[src/rtl/sat_counter.sv]
// sat_counter
//   Saturating up-counter with synchronous clear. Clear has priority over
//   increment; at all-ones the count holds.
// Ports:
//   CK  - clock (rising edge)
//   RB  - asynchronous active-low reset
//   clr - synchronous clear to zero
//   inc - increment request
//   q   - current count
module sat_counter #(
  parameter int unsigned W = 16
) (
  input  logic         CK,
  input  logic         RB,
  input  logic         clr,
  input  logic         inc,
  output logic [W-1:0] q
);

  logic [W-1:0] cnt_q;
  logic [W-1:0] cnt_d;

  always_comb begin
    cnt_d = cnt_q;
    if (clr) begin
      cnt_d = '0;
    end else if (inc && (cnt_q != '1)) begin
      cnt_d = cnt_q + W'(1);
    end
  end

  always_ff @(posedge CK or negedge RB) begin
    if (!RB) begin
      cnt_q <= '0;
    end else begin
      cnt_q <= cnt_d;
    end
  end

  assign q = cnt_q;

endmodule

[config.mk]
export PLATFORM = asap7
export DESIGN_NAME = sat_counter
export DESIGN_NICKNAME = d
export VERILOG_FILES = /design/src/rtl/sat_counter.sv
export SDC_FILE = /design/constraint.sdc
export NUM_CORES = 1
export LEC_CHECK = 0
export ABC_CLOCK_PERIOD_IN_PS = 270
export BUFFER_PORTS_ARGS = -buffer_cell BUFx4_ASAP7_75t_R
export CORE_ASPECT_RATIO = 1.25
export CORE_MARGIN = 1
export CORE_UTILIZATION = 45
export CORNER = BC
export CTS_CLUSTER_SIZE = 28
export DETAILED_ROUTE_END_ITERATION = 12
export PLACE_DENSITY = 0.69
export SKIP_CTS_REPAIR_TIMING = 1
export SYNTH_ARGS = -nofsm -noshare
export SYNTH_HDL_FRONTEND = slang
export SYNTH_SLANG_ARGS = --single-unit
[constraint.sdc]
# times in ps, capacitances in fF
create_clock -name CK -period 270 [get_ports CK]
set_clock_uncertainty 15 [all_clocks]
set_input_delay 40.5 -clock CK [delete_from_list [all_inputs] [get_ports CK]]
set_output_delay 40.5 -clock CK [all_outputs]
set_load 3 [all_outputs]
==> impl_metrics.toml, run 1 <==
[run_status]
status = "completed"

[pwr]
vdd_drop_max_mv = 2.86
power_density_mw_per_mm2 = 6430
p_leak_nw = 8.26

[logic_synthesis]
yosysUniqueCellTypes = 25
synth.yosys.seq_area_share_pct = 47.2
synth-warning-count = 1
synth_largest_area_cell = "DFFASRHQNx1_ASAP7_75t_R"
synth_top_cell_area_share_pct = 47.2
postSynthCellCount = 93
ys_seq_elements = 16
mappedNetlistArea_um2 = 12.9
post_synth_main_area_contributors = "DFFASRHQNx1_ASAP7_75t_R, INVx1_ASAP7_75t_R, AND3x1_ASAP7_75t_R, NAND2x1_ASAP7_75t_R, OR4x1_ASAP7_75t_R"
mean_cell_area_of_the_mapped_netlist_um2 = 0.138

[grt]
grt_max_degree = 17
grt-ovfl-total = 0
grt_pass1_wl_um = 359
first_global_vias = 879
globalRouteTotalUtil_pct = 5.50

[cts]
cts-root-to-sink-buffers = 2
cts.reportedPaths.clkPinSlew_ps = 20
clockRootBuffer = "BUFx2_ASAP7_75t_R"
cts.sinks = 16
cts.htree.levels = 1
clock_tree_from_tritoncts = "done"
numCtsBuffers = 3
clkLatencyLatePin_ps = 32

[finish]
final_common_cell = "BUFx4_ASAP7_75t_R"
final_core_util_pct = 62.5
final_nets = 136
area.growth.synth_to_final_pct = 30.9
number_of_flip_flops_in_the_largest_register = 16
post_route_cells_drive_above_1_share_pct = 32.3
commonest_cells_after_routing_fill_and_taps_aside = "BUFx4_ASAP7_75t_R, INVx1_ASAP7_75t_R, DFFASRHQNx1_ASAP7_75t_R, TIEHIx1_ASAP7_75t_R, AND3x1_ASAP7_75t_R"
fin_area_um2 = 16.8
antenna-diode-count = 0

[floorplan]
placement_rows = 21
die_height_um = 7.98
chipWidth_um = 6.78
start_util_pct = 47.7
coreArea_um2 = 26.9
ioPinCount = 20
floorplan.die_area_um2 = 54.1

[setup_path]
critical_path.most_common_cell = "OR4x2_ASAP7_75t_R"
path_class = "reg -> reg"
crit_arrival_ps = 228
crit-reg2reg-launch = "q[1]"
setup.reg_to_reg.worst_slack_ps = 48
worstPathMaxFanout = 6
r2r.worst_path.cells = 5
critical_path.startpoint_type = "register"
crit-reg2reg-capture = "q[13]"
worst_path_max_delay_cell = "DFFASRHQNx1_ASAP7_75t_R"
critPathLaunch = "q[1]"
end_kind = "register"
crit_path_largest_cell_delay_ps = 56
worstPathRequired_ps = 276
cp_cell_sequence = "OR4x2 -> OR3x2 -> OR4x2 -> NAND2x1 -> AND3x2"

[worst_hold_path]
holdPathStages = 2
hold_path_end = "q[15]"
min_from = "clr"
hold_class = "in -> reg"

[place]
detailed_place.area_um2 = 16.5
port-buffer-count = 19
place.gp.congestion = 0.512
hpwlAfterDp_um = 169

[detailed_routing]
dr_total_vias = 904
avgRoutedWirePerCell_um = 1.26
drtAntennaViolNets = 0
dr.first_iter.drc_count = 10
drt-pass1-iter-count = 4
via_per_inst = 5.26
drc_errors = 0
finalWirelength_um = 216

[timing]
finalHoldViolations = 0
max-slew-margin-rel_pct = 75.8
unrepaired_setup_endpoints_after_global_routing = "no"
setup_viol_count_final = 0
timing.fmax_mhz = 4510
timing.final.crit_share_pct = 82.2
timing.final.max_slew_violations = 0
period_minus_slack_ps = 222
worst_pin_slew_ps = 77.6
tns_ps = 0

[flow_run]
drv.max_cap_violation_count = 0
==> routing by layer <==
layer / track usage [%] / wire (µm) / up-vias
M7: 0 / 0 / -
M6: 0 / 0 / 0
M5: 3.12 / 10 / 0
M4: 2.77 / 25 / 10
M3: 11.4 / 110 / 44
M2: 9.78 / 70 / 485
M1: - / - / 365
==> how the worst max path moves through the flow <==
stage                     endpoint  slack, ps  cells past startpoint
after global placement       q[13]         54                      5
after CTS                    q[13]         49                      5
after detailed placement     q[13]         52                      5
after floorplan              q[13]         55                      6
final                        q[13]         48                      5
after global routing         q[10]         45                      5
==> cell type report <==
class,count,area [µm²]
Fill cell,168,10.1
Sequential cell,16,6.07
Multi-Input combinational cell,56,5.74
Timing Repair Buffer,21,2.10
Tap cell,42,1.22
Inverter,18,0.787
Tie cell,16,0.700
Clock buffer,3,0.219
==> power breakdown <==
part	internal [W]	switching, W
clock	0.0000152	0.0000264
sequential	0.0000504	0.00000100
combinational	0.00000536	0.00000980
total	0.0000710	0.0000372
==> cell usage after synthesis (all sizes together) <==
| master | count |
|---|---|
| AOI21 | 2 |
| OAI21 | 4 |
| AND3 | 9 |
| OR2 | 2 |
| OR4 | 8 |
| AO21 | 5 |
| AND2 | 3 |
| OA21 | 1 |
| XNOR2 | 2 |
| INV | 18 |
| OR3 | 8 |
| TIEHI | 1 |
| AOI211 | 1 |
| NAND2 | 7 |
| BUF | 2 |
| OA211 | 1 |
| NOR2 | 3 |
| DFFASRHQN | 16 |
==> stage by stage <==
step / instances / hold slack [ps] / power [W] / setup WS [ps]
3_5_place_dp: 168 / 27.0 / 0.0000680 / 51.6
6_report: 172 / 2.36 / 0.000108 / 48.1
5_1_grt: 172 / 0.503 / 0.000112 / 45.1
2_1_floorplan: 108 / 8.60 / 0.0000628 / 55.5
4_1_cts: 171 / -5.51 / 0.000109 / 49.1
3_3_place_gp: 168 / 26.8 / 0.0000679 / 54.1
==> worst max-delay path: cells and delay by family, from the launching register on <==
family / cells / cell delay (ps)
flip-flops: 1 / 56
AND/OR/NAND/NOR: 5 / 138
==> cells by family after synthesis <==
group	share of synthesized area, %
buf+inv	7.82
xor+xnor	2.49
flops	47.2
simple gates	30.3
other cells	0.340
compound gates	11.9
No activity file was read; power rests on OpenSTA's default activity.
==> run 2, diff against run 1 <==
- ABC_AREA: not set -> 1
- ABC_CLOCK_PERIOD_IN_PS: 270 -> 210
- PLACE_DENSITY: 0.69 -> 0.67
- clock period: 270 -> 210 ps (I/O delays scaled with it)
==> impl_metrics.toml, run 2 <==
[floorplan]
chipWidth_um = 7.63
floorplan.die_area_um2 = 69.0
placement_rows = 25
ioPinCount = 20
die_height_um = 9.04
start_util_pct = 47.6
coreArea_um2 = 37.5

[cts]
clkLatencyLatePin_ps = 32
numCtsBuffers = 3
clockRootBuffer = "BUFx2_ASAP7_75t_R"
clock_tree_from_tritoncts = "done"
cts.reportedPaths.clkPinSlew_ps = 21
cts-root-to-sink-buffers = 2
cts.sinks = 16
cts.htree.levels = 1

[logic_synthesis]
yosys.cell_count.top_type = "NAND2x1_ASAP7_75t_R"
yosys_most_used_dff = "DFFASRHQNx1_ASAP7_75t_R"
synth.cells.most_frequent = "NAND2x1_ASAP7_75t_R, INVx1_ASAP7_75t_R, NOR2x1_ASAP7_75t_R"
yosysUniqueCellTypes = 21
synth-warning-count = 1
async_set_or_reset_register_ratio_after_synthesis_pct = 100
mean_cell_area_of_the_mapped_netlist_um2 = 0.123
synth_largest_area_cell = "DFFASRHQNx1_ASAP7_75t_R"
mappedNetlistArea_um2 = 17.9
post_synth_main_area_contributors = "DFFASRHQNx1_ASAP7_75t_R, NAND2x1_ASAP7_75t_R, OAI21x1_ASAP7_75t_R, NOR2x1_ASAP7_75t_R, AOI21x1_ASAP7_75t_R"
postSynthCellCount = 145
synth.yosys.seq_area_share_pct = 34.0
ys_seq_elements = 16
synth_top_cell_area_share_pct = 34.0

[worst_hold_path]
hold_class = "in -> reg"

[setup_path]
worstPathRequired_ps = 223
worstPathMaxFanout = 15
path_class = "reg -> reg"
critical_path.startpoint_type = "register"
crit_arrival_ps = 215
end_kind = "register"

[grt]
grt_max_degree = 17
first_global_vias = 1249
grt-ovfl-total = 0
grt_pass1_wl_um = 539
globalRouteTotalUtil_pct = 6.16

[place]
place.gp.congestion = 0.488
hpwlAfterDp_um = 261
port-buffer-count = 19

[run_status]
status = "completed"

[finish]
antenna-diode-count = 0
area.growth.synth_to_final_pct = 29.7
final_nets = 200
final_common_cell = "NAND2x1_ASAP7_75t_R"
commonest_cells_after_routing_fill_and_taps_aside = "NAND2x1_ASAP7_75t_R, INVx1_ASAP7_75t_R, NOR2x1_ASAP7_75t_R, BUFx4_ASAP7_75t_R, OAI21x1_ASAP7_75t_R"
post_route_cells_drive_above_1_share_pct = 25.8
number_of_flip_flops_in_the_largest_register = 16
final_core_util_pct = 61.7

[detailed_routing]
dr_total_vias = 1252
avgRoutedWirePerCell_um = 1.31
dr.first_iter.drc_count = 19
finalWirelength_um = 320
drtAntennaViolNets = 0
drt-pass1-iter-count = 2
via_per_inst = 5.13
drc_errors = 0

[timing]
timing.fmax_mhz = 4940
unrepaired_setup_endpoints_after_global_routing = "no"
tns_ps = 0
setup_viol_count_final = 0
max-slew-margin-rel_pct = 82.6
timing.final.crit_share_pct = 96.4
finalHoldViolations = 0
worst_pin_slew_ps = 55.8
period_minus_slack_ps = 202
timing.final.max_slew_violations = 0

[pwr]
vdd_drop_max_mv = 3.22
p_leak_nw = 12.3
power_density_mw_per_mm2 = 7500

[flow_run]
drv.max_cap_violation_count = 0
[run 2: cell type report]
| type | instances | area (µm²) |
|---|---|---|
| sequential | 16 | 6.07 |
| multi-input combinational | 100 | 10.3 |
| clock buffer | 3 | 0.219 |
| fill | 238 | 14.4 |
| timing repair buffer | 35 | 3.37 |
| tie | 16 | 0.700 |
| tap | 50 | 1.46 |
| inverter | 24 | 1.05 |
[run 2: kinds of logic (layout without fill, tap and decap cells)]
| kind of cell | after synthesis | after routing | synth area share [%] |
|---|---|---|---|
| DFF | 16 | 16 | 34.0 |
| xor gates and xnor gates | 4 | 4 | 3.67 |
| AOI/OAI and AO/OA | 30 | 30 | 19.6 |
| and+or+nand+nor | 66 | 66 | 34.4 |
| other | 1 | 16 | 0.245 |
| buffers and inverters | 28 | 62 | 8.08 |
[run 2: through the flow]
stage / cells / setup slack, ps / hold slack (ps) / total power [W] / cell area [µm²]
3_5_place_dp: 239 / 11.8 / 25.9 / 0.000119 / 22.8
3_3_place_gp: 239 / 15.9 / 25.9 / 0.000119 / 22.8
2_1_floorplan: 160 / 1.21 / -0.403 / 0.000104 / 18.5
5_1_grt: 244 / 0.251 / 3.47 / 0.000180 / 23.2
4_1_cts: 242 / 7.57 / -15.9 / 0.000175 / 23.0
6_report: 244 / 7.65 / 3.93 / 0.000174 / 23.2
[run 2: metal layers]
metal | vias to the layer above | GRT usage [%] | wire length (µm)
M1 | 522 | - | -
M2 | 675 | 11.9 | 112
M3 | 39 | 13.9 | 177
M4 | 16 | 1.92 | 19
M5 | 0 | 1.98 | 10
M6 | 0 | 0 | 0
M7 | - | 0 | 0
[run 2: final timing paths]
path / to / slack [ps] / cells after the start / startpoint
hold reg to reg: q[3] / 39 / 2 / q[3]
setup reg to reg: q[13] / 8 / 8 / q[8]
hold / removal: q[7] / 4 / 2 / clr
max in group asynchronous: q[4] / 152 / 3 / RB
min in group asynchronous: q[9] / 15 / 3 / RB
setup / recovery: q[13] / 8 / 8 / q[8]
[run 2: report_power, final]
group	internal [W]	total (W)	switching, W
Sequential	0.0000688	0.0000717	0.00000292
Combinational	0.0000182	0.0000460	0.0000278
Clock	0.0000196	0.0000561	0.0000366
Total	0.000107	0.000174	0.0000673
[run 2: worst max-delay path, stage by stage, from the launching register on]
cell and delay (ps):
DFFASRHQNx1_ASAP7_75t_R 51, NOR2x2_ASAP7_75t_R 13, NAND2x1_ASAP7_75t_R 17, NOR2x1_ASAP7_75t_R 20
NAND2x1_ASAP7_75t_R 13, AOI21x1_ASAP7_75t_R 10, BUFx3_ASAP7_75t_R 29, NAND2x1_ASAP7_75t_R 17
OAI21x1_ASAP7_75t_R 10
==> run 3, diff against run 2 <==
==> constraint.sdc (replaced) <==
# times in ps, capacitances in fF
create_clock -name CK -period 210 [get_ports CK]
set_clock_uncertainty 15 [all_clocks]
set_input_delay 10.5 -clock CK [delete_from_list [all_inputs] [get_ports CK]]
set_output_delay 10.5 -clock CK [all_outputs]
set_load 3 [all_outputs]
==> impl_metrics.toml, run 3 (synthesized netlist as in run 2, its figures left out) <==
[setup_path]
worstPathRequired_ps = 223
end_kind = "register"
worstPathMaxFanout = 15
path_class = "reg -> reg"
critical_path.startpoint_type = "register"
crit_arrival_ps = 215
setup.reg_to_reg.worst_slack_ps = 8

[detailed_routing]
drt-pass1-iter-count = 2
finalWirelength_um = 323
dr_total_vias = 1284
avgRoutedWirePerCell_um = 1.31
drc_errors = 0
dr.first_iter.drc_count = 24
via_per_inst = 5.20
drtAntennaViolNets = 0

[timing]
period_minus_slack_ps = 202
tns_ps = 0
max-slew-margin-rel_pct = 82.8
unrepaired_setup_endpoints_after_global_routing = "no"
timing.fmax_mhz = 4950
final.hold.worst_slack_ps = 0.359
setup_viol_count_final = 0
timing.final.max_slew_violations = 0
timing.final.crit_share_pct = 96.2
worst_pin_slew_ps = 55.1
finalHoldViolations = 0

[pwr]
swShare_pct = 38.6
comb_power_share_pct = 27.0
power.switching_w = 0.0000675
power_frac_seq_pct = 41.0
power_density_mw_per_mm2 = 7480
vdd_drop_max_mv = 3.22
intPower_w = 0.000107
power.clock.fraction_pct = 32.0
p_leak_nw = 12.4

[cts]
clockRootBuffer = "BUFx2_ASAP7_75t_R"
clock_tree_from_tritoncts = "done"
cts.sinks = 16
cts.htree.levels = 1
clkLatencyLatePin_ps = 32
cts.reportedPaths.clkPinSlew_ps = 21
numCtsBuffers = 3
cts-root-to-sink-buffers = 2

[floorplan]
ioPinCount = 20
start_util_pct = 47.6
chipWidth_um = 7.63
coreArea_um2 = 37.5
die_height_um = 9.04
placement_rows = 25
floorplan.die_area_um2 = 69.0

[place]
hpwlAfterDp_um = 261
port-buffer-count = 19
placed_cells = 239
place.gp.congestion = 0.488

[finish]
final_core_util_pct = 62.3
post_route_cells_drive_above_1_share_pct = 26.9
antenna-diode-count = 0
final_common_cell = "NAND2x1_ASAP7_75t_R"
num-fill-cells = 242
stdcell_count = 247
area.growth.synth_to_final_pct = 30.9
commonest_cells_after_routing_fill_and_taps_aside = "NAND2x1_ASAP7_75t_R, INVx1_ASAP7_75t_R, NOR2x1_ASAP7_75t_R, BUFx4_ASAP7_75t_R, OAI21x1_ASAP7_75t_R"
number_of_flip_flops_in_the_largest_register = 16
final_nets = 203

[run_status]
status = "completed"

[grt]
grt-ovfl-total = 0
first_global_vias = 1249
globalRouteTotalUtil_pct = 6.16
grt_max_degree = 17
grt_pass1_wl_um = 539

[worst_hold_path]
hold_class = "in -> reg"

[flow_run]
drv.max_cap_violation_count = 0
-- run 3: final timing paths --
check                      startpoint    end  cells after the start
setup / recovery                 q[8]  q[13]                      8
hold / removal                    clr   q[1]                      4
setup reg to reg                 q[8]  q[13]                      8
hold reg to reg                  q[3]   q[3]                      2
max in group asynchronous          RB   q[4]                      4
min in group asynchronous          RB   q[9]                      4
-- run 3: layer usage --
metal	up-vias	GRT usage [%]	wire length (µm)
M7	-	0	0
M6	0	0	0
M5	0	1.98	10
M4	16	1.92	23
M1	528	-	-
M3	45	13.9	180
M2	695	11.9	109
-- run 3: power groups by stage --
stage | sequential (W) | combinational [W] | clock (W)
6_report | 0.0000717 | 0.0000473 | 0.0000560
4_1_cts | 0.0000717 | 0.0000456 | 0.0000582
3_3_place_gp | 0.0000738 | 0.0000452 | 0
5_1_grt | 0.0000717 | 0.0000495 | 0.0000602
2_1_floorplan | 0.0000757 | 0.0000280 | 0
3_5_place_dp | 0.0000739 | 0.0000455 | 0
-- run 3: stage by stage --
stage | total power, W | cell area (µm²) | setup slack [ps]
6_report | 0.000175 | 23.4 | 7.97
5_1_grt | 0.000181 | 23.4 | 0.435
4_1_cts | 0.000175 | 23.0 | 7.57
3_5_place_dp | 0.000119 | 22.8 | 11.8
3_3_place_gp | 0.000119 | 22.8 | 15.9
2_1_floorplan | 0.000104 | 18.5 | 1.21
-- run 3: critical path, stage by stage (launching register included) --
cell                     delay [ps]
DFFASRHQNx1_ASAP7_75t_R          51
NOR2x2_ASAP7_75t_R               13
NAND2x1_ASAP7_75t_R              17
NOR2x1_ASAP7_75t_R               20
NAND2x1_ASAP7_75t_R              13
AOI21x1_ASAP7_75t_R               9
BUFx3_ASAP7_75t_R                29
NAND2x1_ASAP7_75t_R              17
OAI21x1_ASAP7_75t_R              10
-- run 3: final cells by class --
| class | instances | area [µm²] | area share, % |
|---|---|---|---|
| Timing Repair Buffer | 38 | 3.59 | 15.3 |
| Tap cell | 50 | 1.46 | 6.23 |
| Inverter | 24 | 1.05 | 4.49 |
| Tie cell | 16 | 0.700 | 2.99 |
| Multi-Input combinational cell | 100 | 10.3 | 44.1 |
| Sequential cell | 16 | 6.07 | 25.9 |
| Clock buffer | 3 | 0.219 | 0.935 |
